===== config.mk =====
export PLATFORM = asap7
export DESIGN_NAME = reg_load_arbiter
export DESIGN_NICKNAME = d
export VERILOG_FILES = /design/src/rtl/reg_load_arbiter.sv
export SDC_FILE = /design/constraint.sdc
export NUM_CORES = 1
export LEC_CHECK = 0
export BUFFER_PORTS_ARGS = -buffer_cell BUFx2_ASAP7_75t_R
export CORE_UTILIZATION = 35
export CORNER = BC
export CTS_BUF_LIST = BUFx16f_ASAP7_75t_R
export DETAILED_ROUTE_END_ITERATION = 10
export MAX_ROUTING_LAYER = M5
export PLACE_DENSITY = 0.58
export SLEW_MARGIN = 20
export SYNTH_ARGS = -nofsm -noshare
export SYNTH_HDL_FRONTEND = slang
export SYNTH_SLANG_ARGS = --single-unit

===== constraint.sdc =====
# times in ps, capacitances in fF
create_clock -name clk -period 220 [get_ports clk]
set_clock_uncertainty 5 [all_clocks]
set_input_delay 11 -clock clk [delete_from_list [all_inputs] [get_ports clk]]
set_output_delay 11 -clock clk [all_outputs]
set_load 0.5 [all_outputs]

===== src/rtl/reg_load_arbiter.sv =====
// Round-robin write arbiter in front of a register bank: capture, load for one cycle, then acknowledge.
// Build option REG_ARB_PRIO0_EN gives requester 0 fixed priority over the round-robin group 1..NREQ-1.
module reg_load_arbiter #(
  parameter int NREQ = 4,
  parameter int DW   = 4,
  parameter int NREG = 4,
  parameter int AW   = 2
) (
  input  logic                 clk,
  input  logic                 rst_n,
  input  logic [NREQ-1:0]      req,
  input  logic [NREQ*AW-1:0]   req_addr,
  input  logic [NREQ*DW-1:0]   req_data,
  output logic [NREQ-1:0]      gnt,
  output logic [NREG-1:0]      reg_we,
  output logic [DW-1:0]        reg_d,
  output logic                 busy
);

  localparam int PW = (NREQ > 1) ? $clog2(NREQ) : 1;
`ifdef REG_ARB_PRIO0_EN
  localparam logic [PW-1:0] RR_INIT = PW'(1);
`else
  localparam logic [PW-1:0] RR_INIT = '0;
`endif

  typedef enum logic [1:0] {IDLE, LOAD, ACK} state_t;

  state_t          state_reg;
  logic [PW-1:0]   rr_ptr_reg;
  logic [PW-1:0]   win_reg;
  logic [PW-1:0]   win_next;
  logic [PW-1:0]   cand;
  logic [PW-1:0]   rr_next;
  logic            win_valid;
  logic [AW-1:0]   addr_arr [NREQ];
  logic [DW-1:0]   data_arr [NREQ];
  logic [AW-1:0]   sel_addr;
  logic [DW-1:0]   sel_data;
  logic [NREG-1:0] we_dec;
  logic [NREQ-1:0] gnt_dec;

  genvar gi;
  generate
    for (gi = 0; gi < NREQ; gi++) begin : g_req
      assign addr_arr[gi] = req_addr[gi*AW +: AW];
      assign data_arr[gi] = req_data[gi*DW +: DW];
      assign gnt_dec[gi]  = (win_reg == PW'(gi));
    end
    // Addresses at or above NREG decode to no enable, so the write is silently dropped.
    for (gi = 0; gi < NREG; gi++) begin : g_we
      assign we_dec[gi] = (sel_addr == AW'(gi));
    end
  endgenerate

  assign sel_addr = addr_arr[win_next];
  assign sel_data = data_arr[win_next];

`ifdef REG_ARB_PRIO0_EN
  always_comb begin
    win_valid = 1'b0;
    win_next  = '0;
    cand      = '0;
    if (req[0]) begin
      win_valid = 1'b1;
    end else begin
      for (int i = 0; i < NREQ - 1; i++) begin
        cand = PW'(1 + ((int'(rr_ptr_reg) - 1 + i) % (NREQ - 1)));
        if (!win_valid && req[cand]) begin
          win_valid = 1'b1;
          win_next  = cand;
        end
      end
    end
  end

  // A grant to requester 0 leaves the round-robin position untouched.
  always_comb begin
    rr_next = rr_ptr_reg;
    if (win_reg == PW'(NREQ - 1))
      rr_next = PW'(1);
    else if (win_reg != '0)
      rr_next = win_reg + PW'(1);
  end
`else
  always_comb begin
    win_valid = 1'b0;
    win_next  = '0;
    cand      = '0;
    for (int i = 0; i < NREQ; i++) begin
      cand = PW'((int'(rr_ptr_reg) + i) % NREQ);
      if (!win_valid && req[cand]) begin
        win_valid = 1'b1;
        win_next  = cand;
      end
    end
  end

  always_comb begin
    rr_next = win_reg + PW'(1);
    if (win_reg == PW'(NREQ - 1))
      rr_next = '0;
  end
`endif

  always_ff @(posedge clk or negedge rst_n) begin
    if (!rst_n) begin
      state_reg  <= IDLE;
      rr_ptr_reg <= RR_INIT;
      win_reg    <= '0;
      gnt        <= '0;
      reg_we     <= '0;
      reg_d      <= '0;
      busy       <= 1'b0;
    end else begin
      case (state_reg)
        IDLE: begin
          gnt    <= '0;
          reg_we <= '0;
          busy   <= 1'b0;
          if (win_valid) begin
            win_reg   <= win_next;
            reg_we    <= we_dec;
            reg_d     <= sel_data;
            busy      <= 1'b1;
            state_reg <= LOAD;
          end
        end
        LOAD: begin
          reg_we    <= '0;
          reg_d     <= '0;
          gnt       <= gnt_dec;
          busy      <= 1'b1;
          state_reg <= ACK;
        end
        ACK: begin
          gnt        <= '0;
          busy       <= 1'b0;
          rr_ptr_reg <= rr_next;
          state_reg  <= IDLE;
        end
        default: begin
          state_reg <= IDLE;
        end
      endcase
    end
  end

endmodule


# After elaboration in Yosys (flattened, before gate mapping)
# Cells that the tools add are included.
dict set report word_totals {
  ff_bits 19
  in_bits 30
}
dict set report classes {
  n_bitwise 1
  addsub 4
  n_lt_le_gt_ge 5
  n_reduce_logical 15
  n_eq_ne 9
  n_mux 32
}
# op count
set op_table {}
lappend op_table {{$pmux W4 S2} 3}
lappend op_table {{$mux W2} 8}
lappend op_table {{$mux W4} 4}
lappend op_table {{$lt A2 B3 Y1 const B} 4}
lappend op_table {{$eq A2 B2 Y1 const B} 5}
lappend op_table {{$mux W1} 9}
lappend op_table {{$bmux W1 S2} 4}
lappend op_table {{$bmux W4 S2} 1}
lappend op_table {{$eq A2 B1 Y1 const B} 3}
lappend op_table {{$logic_not A2 Y1} 3}
lappend op_table {{$add A2 B1 Y2 const B} 2}
lappend op_table {{$add A2 B2 Y2 const B} 2}
lappend op_table {{$bmux W2 S2} 1}
lappend op_table {{$pmux W2 S2} 1}
lappend op_table {{$reduce_and A2 Y1} 2}
lappend op_table {{$reduce_bool A2 Y1} 2}
lappend op_table {{$ge A3 B3 Y1 const B} 1}
lappend op_table {{$logic_and A1 B1 Y1} 3}
lappend op_table {{$logic_not A1 Y1} 3}
lappend op_table {{$not A2 Y3} 1}
lappend op_table {{$pmux W1 S3} 1}
lappend op_table {{$reduce_bool A3 Y1} 1}
lappend op_table {{$ne A2 B2 Y1 const B} 1}
lappend op_table {{$reduce_or A2 Y1} 1}

# Depth between registers and ports, before layout
dict set report depth {
  ltp_word 19
  ltp_mapped 7
  depth_no_buf 6
}

# Least setup slack after synthesis
# OpenSTA, ideal clock, no wires.
dict set report synth_path {
  path_type {reg-to-reg}
  start {register rr_ptr_reg[0]}
  end {register reg_we[0]}
  setup_time_ps 15.5
  required_time_ps 199.5
  arrival_time_ps 165.4
  stages_incl_launch_ff 7
  path_slack_ps 34.1
  path_cell_list {DFFASRHQNx1 AO21x1 NAND2x1 OAI21x1 AO21x1 OA22x2 OAI22x1}
}
dict set report synth_between {
  elab_chain_cells 19
  word_cells_on_any_way 32
  cone_classes {add/sub (3); mux (21); bitwise (1); reduce/logical (7)}
}
# item line_no
set synth_lines {}
lappend synth_lines {{start, declared} 30} ;# logic [PW-1:0] rr_ptr_reg;
lappend synth_lines {{start signal, assigned} 139} ;# rr_ptr_reg <= rr_next;
lappend synth_lines {{branches (longest 17 deep; another with $add A2 B1 Y2)} --}
lappend synth_lines {{$mux W4 (*)} 121} ;# if (win_valid) begin
lappend synth_lines {{$pmux W4 S2 (*)} 116} ;# case (state_reg)
lappend synth_lines {{end signal, assigned} 123} ;# reg_we <= we_dec;
lappend synth_lines {{end, declared} 15} ;# output logic [NREG-1:0] reg_we,
# Mark *: on every way between the ends. The select of a mux whose other input is x is not followed.
# A chain may end at the register's enable or synchronous reset.

# Worst setup path after layout
dict set report layout_path {
  start {register rr_ptr_reg[0]}
  end {register reg_we[2]}
}
dict set report layout_between {
  elab_chain_cells 19
  word_cells_on_any_way 32
  cone_classes {add/sub (3); eq/ne (1); mux (21); bitwise (1); reduce/logical (6)}
}
# item line_no
set layout_lines {}
lappend layout_lines {{branches (longest 17 deep; another with $add A2 B1 Y2)} --}
lappend layout_lines {{$mux W4 (*)} 121}
lappend layout_lines {{$pmux W4 S2 (*)} 116}
# Marked as above.

==> metrics.yaml <==
rows: 25
synth_top_area_share: 0.427
fin_area_um2: 23.0
instances_no_fill: 237
start_util: 0.361
timing.fmax_mhz: 5050
timing.hold.ws_ps: 7.26
fillers: 253
final-seq-area_um2: 7.20
dp_cells: 231
crit_arrival_ps: 207
via_per_inst: 5.84
finalCriticalPeriod_ps: 198
powerDensity_mw_per_mm2: 37100
synth.avg_cell_area_um2: 0.136
syn_area_um2: 16.9
syn2layout_area_growth_pct: 36.7
synthCells: 124
relSlewSlack: 0.811
ir_worst_vdd_uv: 6690
grt_setup_unrepaired: "no"
grt-ovfl-total: 0
status: "finished clean"
die_h_um: 8.94
antenna_left: 0
async_reset_ff_frac: 1.00
tightestPinTransition_ps: 60.6
nets: 218
drc: 0
tns_ps: 0
maxCapViolCount: 0
min_path_type: "in2reg"
drive_gt1_frac: 0.422
r2r_setup_slack_ps: 22
finalSetupViolCount: 0
clock_sinks: 19
path_clk_slew_ps: 8
period_share: 0.900
grt_max_degree: 20
grt_util_all_layers: 0.0720
cts_setup_buffers: 0
startpoint_type: "flop"
ys_types: 25
coreArea_um2: 46.7
routed_wl_um: 347
wl_per_cell_um: 1.46
htree_levels: 1
synthTopCellsByCount: "19 x DFFASRHQNx1, 19 x INVx1, 16 x AO21x1"
first_global_vias: 1326
largestRegisters: "gnt: 4 flops, reg_d: 4 flops, reg_we: 4 flops"
worstSkewPairLatency_ps: 28
hold_viol_final: 0
hpwl_um: 292
drtIter0Drc: 26
dpl-instance-area_um2: 21.9
cts_root_buf: "BUFx16f"
multiInputGateArea_um2: 8.27
yosys.area.top_type: "DFFASRHQNx1"
chipWidth_um: 8.94
cts_inserted_buffers: 3
io_pins: 43
gp_congestion: 0.552
critPathMaxFanout: 8
cts_tree: "built"
synth_area_leaders: "DFFASRHQNx1 43%, AO21x1 8.3%, AND2x2 6.7%, INVx1 4.9%, OA211x2 4.8%"
cp-end-kind: "flop"
slew_viol_final: 0
dieArea_um2: 79.9
clk_path_buf_depth: 2
ys_seq_area_frac: 0.427
synthFlopType: "DFFASRHQNx1"
p_leak_uw: 0.0108
synth-seq-cells: 19
grt_pass1_wl_um: 568
firstDrtPassIters: 3
diodes: 0
io_buffer_count: 42
critPathKind: "reg2reg"
num_vias: 1383
crit_required_ps: 229
finalPower_uw: 854
yosys_warnings: 1
-- final timing paths --
kind / cells after the start / startpoint / end
setup / recovery: 6 / rr_ptr_reg[0] / reg_we[2]
hold / removal: 3 / req_data[1] / reg_d[1]
setup reg to reg: 6 / rr_ptr_reg[0] / reg_we[2]
hold reg to reg: 1 / reg_we[3] / reg_we[3]
max in group asynchronous: 3 / rst_n / reg_d[0]
min in group asynchronous: 3 / rst_n / gnt[0]
-- kinds of logic (layout without fill, tap and decap cells) --
family                 Yosys count  count (layout)  share of synthesized area
other                            1              19                    0.00260
buffers and inverters           25              70                     0.0796
and+or+nand+nor                 30              30                      0.157
DFF                             19              19                      0.427
AOI/OAI and AO/OA               49              49                      0.334
-- area by class of cell --
class | count | share of cell area
clock buffer | 3 | 0.0418
clock inverter | 1 | 0.00190
tie | 19 | 0.0361
multi-input combinational | 79 | 0.359
tap | 50 | 0.0633
timing repair buffer | 46 | 0.147
inverter | 20 | 0.0386
sequential | 19 | 0.313
-- layout by cell type (no fill, tap or decap), types with 2 or more instances in the layout --
cell and count:
AND2x2 13, AND3x1 2, AO211x2 2, AO21x1 16, AO221x1 2, AO32x1 4
BUFx16f 3, BUFx2 44, BUFx3 2, DFFASRHQNx1 19, INVx1 20, NAND2x1 4
NOR2x1 5, OA211x2 7, OA21x2 5, OAI21x1 5, OAI22x1 4, OR3x1 5
TIEHIx1 19
-- where the power goes --
part	switching (uW)	internal [uW]	total [uW]
clock network	49.8	125	175
registers	51.0	202	253
logic	208	218	426
total	309	545	854
-- what timing repair did --
action	in CTS	in global routing
endpoints found under the hold margin	19	0
resized for setup	0	0
hold buffers	2	0
-- per-layer routing --
metal	wire (um)	global-route usage	share of wire
M3	153	0.102	0.44
M2	145	0.131	0.42
M4	25	0.0136	0.072
M7	0	-	0
M5	22	0.0242	0.063
M6	0	-	0
-- worst max-delay path, stage by stage, from the launching register on --
cell and delay [ps]:
DFFASRHQNx1 51, AO21x1 23, NAND2x1 17, OAI21x1 27, AO21x1 25, OA22x2 23
OAI22x1 11
-- stage by stage --
step | utilization | setup WS (ps)
after detailed placement | 0.469 | 23.8
after CTS | 0.494 | 22.6
final | 0.494 | 21.9
after global placement | 0.469 | 27.0
after floorplan | - | 34.1
after global routing | 0.494 | 15.7
(Power assumes the default switching activity.)
